**src/rtl/pong_match_controller_if.sv**
```systemverilog
// Game-flow bus for the Pong match controller: event inputs in, ball control and status out.
interface pong_match_controller_if #(
  parameter int SCORE_W = 8
);
  logic               start;
  logic               frame_tick;
  logic               hit;
  logic               miss;
  logic               ball_run;
  logic               ball_serve;
  logic [1:0]         lives;
  logic [SCORE_W-1:0] score;
  logic [2:0]         speed;
  logic [2:0]         state;
  logic               game_over;

  modport master (
    output start, frame_tick, hit, miss,
    input  ball_run, ball_serve, lives, score, speed, state, game_over
  );

  modport slave (
    input  start, frame_tick, hit, miss,
    output ball_run, ball_serve, lives, score, speed, state, game_over
  );
endinterface

```
**src/rtl/pong_match_controller.sv**
```systemverilog
// Pong match sequencer: serve/play/miss/over flow, lives, score and ball speed; all outputs registered.
// Optional speed-up on paddle hits when SPEEDUP_EN is defined (default build: speed fixed at 1).
module pong_match_controller #(
  parameter int LIVES          = 3,
  parameter int SERVE_FRAMES   = 60,
  parameter int MISS_FRAMES    = 63,
  parameter int SCORE_W        = 8,
  parameter int HITS_PER_LEVEL = 5,
  parameter int MAX_SPEED      = 4
) (
  input logic Clock,
  input logic Reset,
  pong_match_controller_if.slave bus
);

  typedef enum logic [2:0] {
    IDLE  = 3'd0,
    SERVE = 3'd1,
    PLAY  = 3'd2,
    MISS  = 3'd3,
    OVER  = 3'd4
  } state_t;

  localparam int MAXF  = (SERVE_FRAMES > MISS_FRAMES) ? SERVE_FRAMES : MISS_FRAMES;
  localparam int CNT_W = (MAXF > 1) ? $clog2(MAXF) : 1;
  localparam logic [CNT_W-1:0] SERVE_LOAD = CNT_W'(SERVE_FRAMES - 1);
  localparam logic [CNT_W-1:0] MISS_LOAD  = CNT_W'(MISS_FRAMES - 1);
  localparam logic [1:0]       LIVES_INIT = 2'(LIVES);
  // Base speed is 1 unless the ceiling itself is configured lower.
  localparam logic [2:0]       MIN_SPEED  = (MAX_SPEED < 1) ? 3'(MAX_SPEED) : 3'd1;

  state_t             state_q, state_d;
  logic [CNT_W-1:0]   cnt_q, cnt_d;
  logic [1:0]         lives_q, lives_d;
  logic [SCORE_W-1:0] score_q, score_d;
  logic               run_q, run_d;
  logic               serve_q, serve_d;
  logic               over_q, over_d;
  logic               start_q;
  logic               start_edge;

`ifdef SPEEDUP_EN
  localparam int HC_W = (HITS_PER_LEVEL > 1) ? $clog2(HITS_PER_LEVEL) : 1;
  localparam logic [HC_W-1:0] HC_LAST = HC_W'(HITS_PER_LEVEL - 1);
  localparam logic [2:0]      SPEED_CAP = 3'(MAX_SPEED);
  logic [HC_W-1:0] hit_cnt_q, hit_cnt_d;
  logic [2:0]      speed_q, speed_d;
`endif

  assign start_edge = bus.start & ~start_q;

  always_ff @(posedge Clock) begin
    if (Reset) begin
      state_q <= IDLE;
      cnt_q   <= '0;
      lives_q <= LIVES_INIT;
      score_q <= '0;
      run_q   <= 1'b0;
      serve_q <= 1'b0;
      over_q  <= 1'b0;
      start_q <= 1'b1;
`ifdef SPEEDUP_EN
      hit_cnt_q <= '0;
      speed_q   <= MIN_SPEED;
`endif
    end else begin
      state_q <= state_d;
      cnt_q   <= cnt_d;
      lives_q <= lives_d;
      score_q <= score_d;
      run_q   <= run_d;
      serve_q <= serve_d;
      over_q  <= over_d;
      start_q <= bus.start;
`ifdef SPEEDUP_EN
      hit_cnt_q <= hit_cnt_d;
      speed_q   <= speed_d;
`endif
    end
  end

  always_comb begin
    state_d = state_q;
    cnt_d   = cnt_q;
    lives_d = lives_q;
    score_d = score_q;
    serve_d = 1'b0;
`ifdef SPEEDUP_EN
    hit_cnt_d = hit_cnt_q;
    speed_d   = speed_q;
`endif
    case (state_q)
      IDLE, OVER: begin
        if (start_edge) begin
          state_d = SERVE;
          lives_d = LIVES_INIT;
          score_d = '0;
          cnt_d   = SERVE_LOAD;
          serve_d = 1'b1;
`ifdef SPEEDUP_EN
          hit_cnt_d = '0;
          speed_d   = MIN_SPEED;
`endif
        end
      end
      SERVE: begin
        if (bus.frame_tick) begin
          if (cnt_q == '0) state_d = PLAY;
          else             cnt_d   = cnt_q - 1'b1;
        end
      end
      PLAY: begin
        // A miss in the same cycle as a hit discards the hit.
        if (bus.miss) begin
          lives_d = lives_q - 2'd1;
          cnt_d   = MISS_LOAD;
          state_d = MISS;
        end else if (bus.hit) begin
          if (score_q != '1) score_d = score_q + SCORE_W'(1);
`ifdef SPEEDUP_EN
          if (hit_cnt_q == HC_LAST) begin
            hit_cnt_d = '0;
            if (speed_q < SPEED_CAP) speed_d = speed_q + 3'd1;
          end else begin
            hit_cnt_d = hit_cnt_q + HC_W'(1);
          end
`endif
        end
      end
      MISS: begin
        if (bus.frame_tick) begin
          if (cnt_q != '0) begin
            cnt_d = cnt_q - 1'b1;
          end else if (lives_q == 2'd0) begin
            state_d = OVER;
          end else begin
            state_d = SERVE;
            cnt_d   = SERVE_LOAD;
            serve_d = 1'b1;
          end
        end
      end
      default: begin
        state_d = IDLE;
        cnt_d   = '0;
        lives_d = LIVES_INIT;
        score_d = '0;
`ifdef SPEEDUP_EN
        hit_cnt_d = '0;
        speed_d   = MIN_SPEED;
`endif
      end
    endcase
    run_d  = (state_d == PLAY);
    over_d = (state_d == OVER);
  end

  assign bus.state      = state_q;
  assign bus.ball_run   = run_q;
  assign bus.ball_serve = serve_q;
  assign bus.lives      = lives_q;
  assign bus.score      = score_q;
  assign bus.game_over  = over_q;
`ifdef SPEEDUP_EN
  assign bus.speed      = speed_q;
`else
  assign bus.speed      = MIN_SPEED;
`endif

endmodule

```
**src/flat_wrapper.sv**
```systemverilog
// flat-port wrapper written by rule: the top's interface ports become plain ports
module pong_match_controller_flat 
#(
  parameter int LIVES          = 3,
  parameter int SERVE_FRAMES   = 60,
  parameter int MISS_FRAMES    = 63,
  parameter int SCORE_W        = 8,
  parameter int HITS_PER_LEVEL = 5,
  parameter int MAX_SPEED      = 4
)
  (Clock, Reset, bus_start, bus_frame_tick, bus_hit, bus_miss, bus_ball_run, bus_ball_serve, bus_lives, bus_score, bus_speed, bus_state, bus_game_over);
  pong_match_controller_if #(.SCORE_W(SCORE_W)) bus_i ();
  input logic Clock;
  input logic Reset;
  input wire logic [$bits(bus_i.start)-1:0] bus_start;
  input wire logic [$bits(bus_i.frame_tick)-1:0] bus_frame_tick;
  input wire logic [$bits(bus_i.hit)-1:0] bus_hit;
  input wire logic [$bits(bus_i.miss)-1:0] bus_miss;
  output wire logic [$bits(bus_i.ball_run)-1:0] bus_ball_run;
  output wire logic [$bits(bus_i.ball_serve)-1:0] bus_ball_serve;
  output wire logic [$bits(bus_i.lives)-1:0] bus_lives;
  output wire logic [$bits(bus_i.score)-1:0] bus_score;
  output wire logic [$bits(bus_i.speed)-1:0] bus_speed;
  output wire logic [$bits(bus_i.state)-1:0] bus_state;
  output wire logic [$bits(bus_i.game_over)-1:0] bus_game_over;
  assign bus_i.start = bus_start;
  assign bus_i.frame_tick = bus_frame_tick;
  assign bus_i.hit = bus_hit;
  assign bus_i.miss = bus_miss;
  assign bus_ball_run = bus_i.ball_run;
  assign bus_ball_serve = bus_i.ball_serve;
  assign bus_lives = bus_i.lives;
  assign bus_score = bus_i.score;
  assign bus_speed = bus_i.speed;
  assign bus_state = bus_i.state;
  assign bus_game_over = bus_i.game_over;
  pong_match_controller #(.LIVES(LIVES), .SERVE_FRAMES(SERVE_FRAMES), .MISS_FRAMES(MISS_FRAMES), .SCORE_W(SCORE_W), .HITS_PER_LEVEL(HITS_PER_LEVEL), .MAX_SPEED(MAX_SPEED)) u_core (.Clock(Clock), .Reset(Reset), .bus(bus_i));
endmodule
```
**config.mk**
```make
export PLATFORM = ihp-sg13g2
export DESIGN_NAME = pong_match_controller_flat
export DESIGN_NICKNAME = d
export VERILOG_FILES = /design/src/rtl/pong_match_controller_if.sv /design/src/rtl/pong_match_controller.sv /design/src/flat_wrapper.sv
export SDC_FILE = /design/constraint.sdc
export NUM_CORES = 1
export LEC_CHECK = 0
export BUFFER_PORTS_ARGS = -buffer_cell sg13g2_buf_2
export CAP_MARGIN = 5
export CORE_MARGIN = 35
export CORE_UTILIZATION = 56
export DETAILED_ROUTE_END_ITERATION = 8
export GPL_TIMING_DRIVEN = 0
export PLACE_DENSITY_LB_ADDON = 0.3
export SYNTH_ARGS = -nofsm -noshare
export SYNTH_HDL_FRONTEND = slang
export SYNTH_SLANG_ARGS = --single-unit
```
**constraint.sdc**
```tcl
create_clock -name Clock -period 1.4 [get_ports Clock]
set_input_delay 0.28 -clock Clock [delete_from_list [all_inputs] [get_ports Clock]]
set_output_delay 0.28 -clock Clock [all_outputs]
set_load 0.02 [all_outputs]
```
==> results of run 1 <==
-- state kept, by name, indices dropped and copies added (netlist names) --
signal                 cells
u_core.bus.score           8
u_core.cnt_q               6
u_core.bus.lives           2
u_core.bus.state           2
u_core.bus.ball_run        1
u_core.bus.ball_serve      1
u_core.bus.game_over       1
u_core.start_q             1
-- layer usage --
layer / routed length, um / track usage / vias to the layer above
Metal1: - / - / 697
Metal2: 2410 / 0.0974 / 611
Metal3: 2430 / 0.0647 / 98
Metal4: 432 / 0.000494 / 4
Metal5: 35 / 0 / -
-- what timing repair did --
item | CTS | global route
pin swaps | 1 | 2
hold buffers | 0 | 0
setup endpoints to repair | 4 | 6
setup buffers | 1 | 0
cloned | 0 | 0
gates resized for setup | 2 | 3
-- power breakdown --
group	total (mW)	internal (mW)	switching (mW)
Sequential	0.886	0.867	0.0185
Clock	0.208	0.0757	0.132
Combinational	0.177	0.0690	0.108
-- path summary, 6_finish.rpt --
check	startpoint	endpoint	slack, ns	cells past startpoint
min reg2reg	u_core.bus.score[7]	u_core.bus.score[7]	0.31	2
max reg2reg	u_core.bus.state[1]	u_core.bus.score[5]	0.07	8
min	bus_start	u_core.start_q	0.26	2
max	u_core.bus.state[1]	u_core.bus.score[5]	0.07	8
-- layout make-up --
cell class,instances,area (sq um)
inverters,9,49.0
multi-input cells,123,1190
clock buffers,5,45.4
plain buffers,12,129
flip-flops and latches,22,1080
repair buffers,28,250
fillers,190,1070
clock inverters,2,10.9
tie cells,25,181
-- worst max-delay path, stage by stage, from the launching register on --
cell and delay, ns:
dfrbpq_2 0.21, buf_8 0.07, buf_2 0.11, nor2_2 0.08
a221oi_1 0.22, a21oi_2 0.12, buf_4 0.11, or4_1 0.22
a21oi_2 0.07
-- per-stage QoR --
stage	setup WS, ns	util	instances	hold slack, ns	instance area, sq um
4_1_cts	0.0427	0.731	226	0.262	2930
3_5_place_dp	-0.0747	0.715	218	0.293	2860
2_1_floorplan	0.248	-	191	0.284	2630
3_3_place_gp	0.149	0.704	212	0.291	2820
6_report	0.0714	0.734	226	0.265	2940
5_1_grt	0.00121	0.734	226	0.245	2940
-- cell usage after synthesis, types with 3 or more instances --
| library cell | instances |
|---|---|
| a21oi_1 | 18 |
| a21oi_2 | 3 |
| and2_1 | 5 |
| buf_1 | 8 |
| dfrbpq_1 | 22 |
| inv_1 | 9 |
| nand2_1 | 14 |
| nand2b_1 | 3 |
| nand3_1 | 11 |
| nand3b_1 | 3 |
| nand4_1 | 9 |
| nor2_1 | 10 |
| nor3_1 | 12 |
| o21ai_1 | 15 |
| or2_1 | 4 |
| or4_1 | 3 |
-- cell families (layout without fill, tap and decap cells) --
logic type                after synthesis  after routing  synth area share
AOI/OAI and AO/OA                      40             40             0.161
xor gates and xnor gates                1              1           0.00590
buffers and inverters                  21             56            0.0722
DFF                                    22             22             0.438
other                                   2             25           0.00590
and+or+nand+nor                        82             82             0.318
==> impl_metrics.tcl, run 1 <==
set metrics [dict create \
    die_area_sq_um 18600 \
    max_freq_mhz 753 \
    die_height_um 136 \
    die_w_um 136 \
    nets 232 \
    pwr_density_cell_nw_per_um2 432 \
    drt_pre_antenna_iters 4 \
    synthFlopType "dfrbpq_1" \
    cp-end-kind "register" \
    synth.top_cell.area_share 0.438 \
    clk_latency_ns 0.20 \
    cts_tree "built" \
    drv_fanout 0 \
    routed_wl_mm 5.31 \
    critical_path_class "register to register" \
    status "finished, final reports clean" \
    rsz0062_at_grt "false" \
    final_max_slew_viol_count 0 \
    tap_cells 0 \
    drc 0 \
    coreArea_sq_um 4010 \
    synth_seq_area_share 0.438 \
    yosysWarnings 1 \
    netlist_top_cells_area "dfrbpq_1, a21oi_1, o21ai_1" \
    slew_headroom 0.881 \
    avgSynthCellArea_sq_um 14.7 \
    clock_sinks 22 \
    cp_max_fo 8 \
    grt_use_total 0.0398 \
    clock_path_buffers 2 \
    cts_buffers 5 \
    synth_cell_types 32 \
    vias 1410 \
    cap_violations 0 \
    arrival_ns 1.41 \
    worst_pin_slew_ns 0.299 \
    drt_iter0_markers 86 \
    io_pins 25 \
    grt_pass1_vias 1320 \
    place_congestion 0.511 \
    antenna_cells 0 \
    htreeDepth 2 \
    final_layout_size_suffix_gt1_frac 0.186 \
    period_minus_slack_ns 1.33 \
    hold_viol_final 0 \
    vias_per_cell 6.24 \
    synth_area_sq_um 2460 \
    fin_skew_ns 0.00108 \
    worst_hold_path_type "input port to register" \
    cp_data_required_time_ns 1.48 \
    ys_ff_latch 22 \
    grt_antenna_before_repair 0 \
    wl_per_cell_um 23.5 \
    rows 16 \
    fin_crit_sh 0.949 \
    vdd_ir_drop_max_mv 5.18 \
    p_leak_nw 81.3 \
    hpwl_mm 4.23 \
    layout_commonest_cell "buf_2" \
    initial_core_util 0.615 \
    start_kind "register" \
    path_clk_slew_ns 0.06 \
    synth_area_leader_cell "dfrbpq_1" \
    finalSetupTns_ns 0 \
    portBuffers 21 \
    syn_inst 168 \
    final_cell_mix "buf_2, tiehi, dfrbpq_1" \
    area_growth_pct 19.4 \
    total_power_mw 1.27 \
    root_buffer "buf_2" \
    ant_nets 0 \
    grt_remaining_overflow 0 \
    grt_pass1_wl_mm 8.25 \
    grt_max_degree 9 \
    setup_viol_count_final 0 \
]
No activity file was read; power rests on OpenSTA's default activity.
==> inputs of run 2 (changes only) <==
CAP_MARGIN = 20   (was 5)
CORE_MARGIN = 17   (was 35)
==> run 2 against run 1 <==
Net effect:
- critical endpoint unchanged
- highest routed layer is now Metal4
- sequential share of layout area decreased by 0.31 points
- setup slack got worse by 0.00076 ns
- clock power increased by 2%
- critical path depth unchanged
==> impl_metrics.tcl, run 2 (synthesis gave the netlist of run 1 again) <==
set metrics [dict create \
    status "finished, final reports clean" \
    wl_per_cell_um 20.3 \
    cp_max_fo 8 \
    worst_hold_path_type "input port to register" \
    drt_iter0_markers 95 \
    grt_remaining_overflow 0 \
    ant_nets 0 \
    power_frac_comb 0.139 \
    rsz0062_at_grt "false" \
    reg2reg_from "u_core.bus.state[1]" \
    drt-metal2-wl_mm 2.63 \
    coreArea_sq_um 4230 \
    grt_use_total 0.0718 \
    period_minus_slack_ns 1.33 \
    path_clk_slew_ns 0.07 \
    start_kind "register" \
    vias_per_cell 5.91 \
    p_int_mw 1.01 \
    final_layout_size_suffix_gt1_frac 0.184 \
    setup_viol_count_final 0 \
    final_cell_mix "buf_2, tiehi, dfrbpq_1" \
    final_max_slew_viol_count 0 \
    fin_skew_ns 0.00734 \
    grt_antenna_before_repair 0 \
    grt_pass1_vias 1290 \
    post-route-worst-setup-slack_ns 0.0706 \
    cp_cell_sequence "buf_8, buf_2, nor2_2, a221oi_1, a21oi_2, buf_4, or4_1, a21oi_2" \
    pwr-share-seq 0.694 \
    drv_fanout 0 \
    root_buffer "buf_2" \
    wl_metal4_um 240 \
    multi_input_area_sq_um 1200 \
    n_fill_cell 219 \
    drc 0 \
    vias 1347 \
    critical_path_class "register to register" \
    layout_commonest_cell "buf_2" \
    cp_slowest_cell "dfrbpq_1" \
    tap_cells 0 \
    cp-end-kind "register" \
    cts_buffers 5 \
    drt_pre_antenna_iters 4 \
    grt_max_degree 9 \
    cp_slowest_stage_delay_ns 0.21 \
    initial_core_util 0.583 \
    die_height_um 100 \
    portBuffers 21 \
    power.switching_mw 0.264 \
    p_sw_frac 0.207 \
    regToRegSetupSlack_ns 0.07 \
    slew_headroom 0.890 \
    p_clk_frac 0.167 \
    vdd_ir_drop_max_mv 2.75 \
    area_growth_pct 20.2 \
    antenna_cells 0 \
    preCtsSetupSlack_ns -0.0580 \
    max_freq_mhz 752 \
    hold_viol_final 0 \
    pwr_density_cell_nw_per_um2 431 \
    cts_tree "built" \
    clock_sinks 22 \
    clock_path_buffers 2 \
    arrival_ns 1.41 \
    rows 17 \
    routed_wl_mm 4.64 \
    clk_latency_ns 0.20 \
    die_area_sq_um 10100 \
    cp-endpoint "u_core.bus.score[5]" \
    cp_data_required_time_ns 1.48 \
    fin_crit_sh 0.950 \
    largest_reg_flops 8 \
    hpwl_mm 3.65 \
    worst_pin_slew_ns 0.277 \
    seq_area_sq_um 1080 \
    io_pins 25 \
    place_congestion 0.468 \
    die_w_um 100 \
    htreeDepth 2 \
    reg2reg_to "u_core.bus.score[5]" \
    nets 234 \
    cap_violations 0 \
    wl_metal3_mm 1.77 \
    grt_pass1_wl_mm 7.75 \
    total_power_mw 1.28 \
    cp-startpoint "u_core.bus.state[1]" \
    p_leak_nw 90.3 \
    reg2regPathDepth 8 \
    crit_path_frequent_cell "a21oi_2" \
]
-- run 2: worst min path at each step --
| stage | from | endpoint | slack [ns] | depth (start not counted) |
|---|---|---|---|---|
| floorplan | u_core.cnt_q[5] | u_core.cnt_q[5] | 0.28 | 2 |
| global placement | u_core.cnt_q[5] | u_core.cnt_q[5] | 0.30 | 2 |
| detailed placement | u_core.bus.score[7] | u_core.bus.score[7] | 0.29 | 2 |
| CTS | bus_start | u_core.start_q | 0.25 | 2 |
| global route | bus_start | u_core.start_q | 0.23 | 2 |
| finish | bus_start | u_core.start_q | 0.25 | 2 |
-- run 2: layout make-up --
class                      count  area share
inverter                       9      0.0166
tie                           25      0.0613
sequential                    22       0.364
buffer                        12      0.0435
clock inverter                 2     0.00368
multi-input combinational    123       0.406
timing repair buffer          30      0.0895
clock buffer                   5      0.0153
-- run 2: through the flow --
stage	instances	TNS (ns)	hold WS (ns)	util	instance area (sq um)
after floorplan	191	0	0.284	-	2630
after global placement	212	0	0.299	0.667	2820
after detailed placement	218	-0.0580	0.295	0.678	2860
after CTS	226	0	0.249	0.693	2930
after global routing	228	0	0.227	0.700	2960
final	228	0	0.254	0.700	2960
-- run 2: critical path: cells and delay by family (launching register included) --
kind / cells / cell delay (ns)
buf+inv: 3 / 0.31
compound gates: 3 / 0.40
flops: 1 / 0.21
simple gates: 2 / 0.29
-- run 2: power by group through the flow --
stage	combinational (mW)	clock, mW	sequential, mW
floorplan	0.123	0	0.900
global placement	0.158	0	0.899
detailed placement	0.169	0	0.902
CTS	0.171	0.219	0.885
global route	0.198	0.245	0.887
finish	0.177	0.213	0.886
-- run 2: routing by layer --
layer,part of all wire,global-route usage,vias to the layer above
Metal1,-,-,698
Metal2,0.57,0.206,595
Metal3,0.38,0.0958,54
Metal4,0.052,0,0
Metal5,0,0,-
-- run 2: repair_timing --
| item | 4_1_cts | 5_1_grt |
|---|---|---|
| cloned | 0 | 0 |
| setup endpoints to repair | 2 | 10 |
| setup buffers | 1 | 2 |
| pin swaps | 1 | 3 |
| resized for setup | 2 | 3 |
| hold buffers | 0 | 0 |
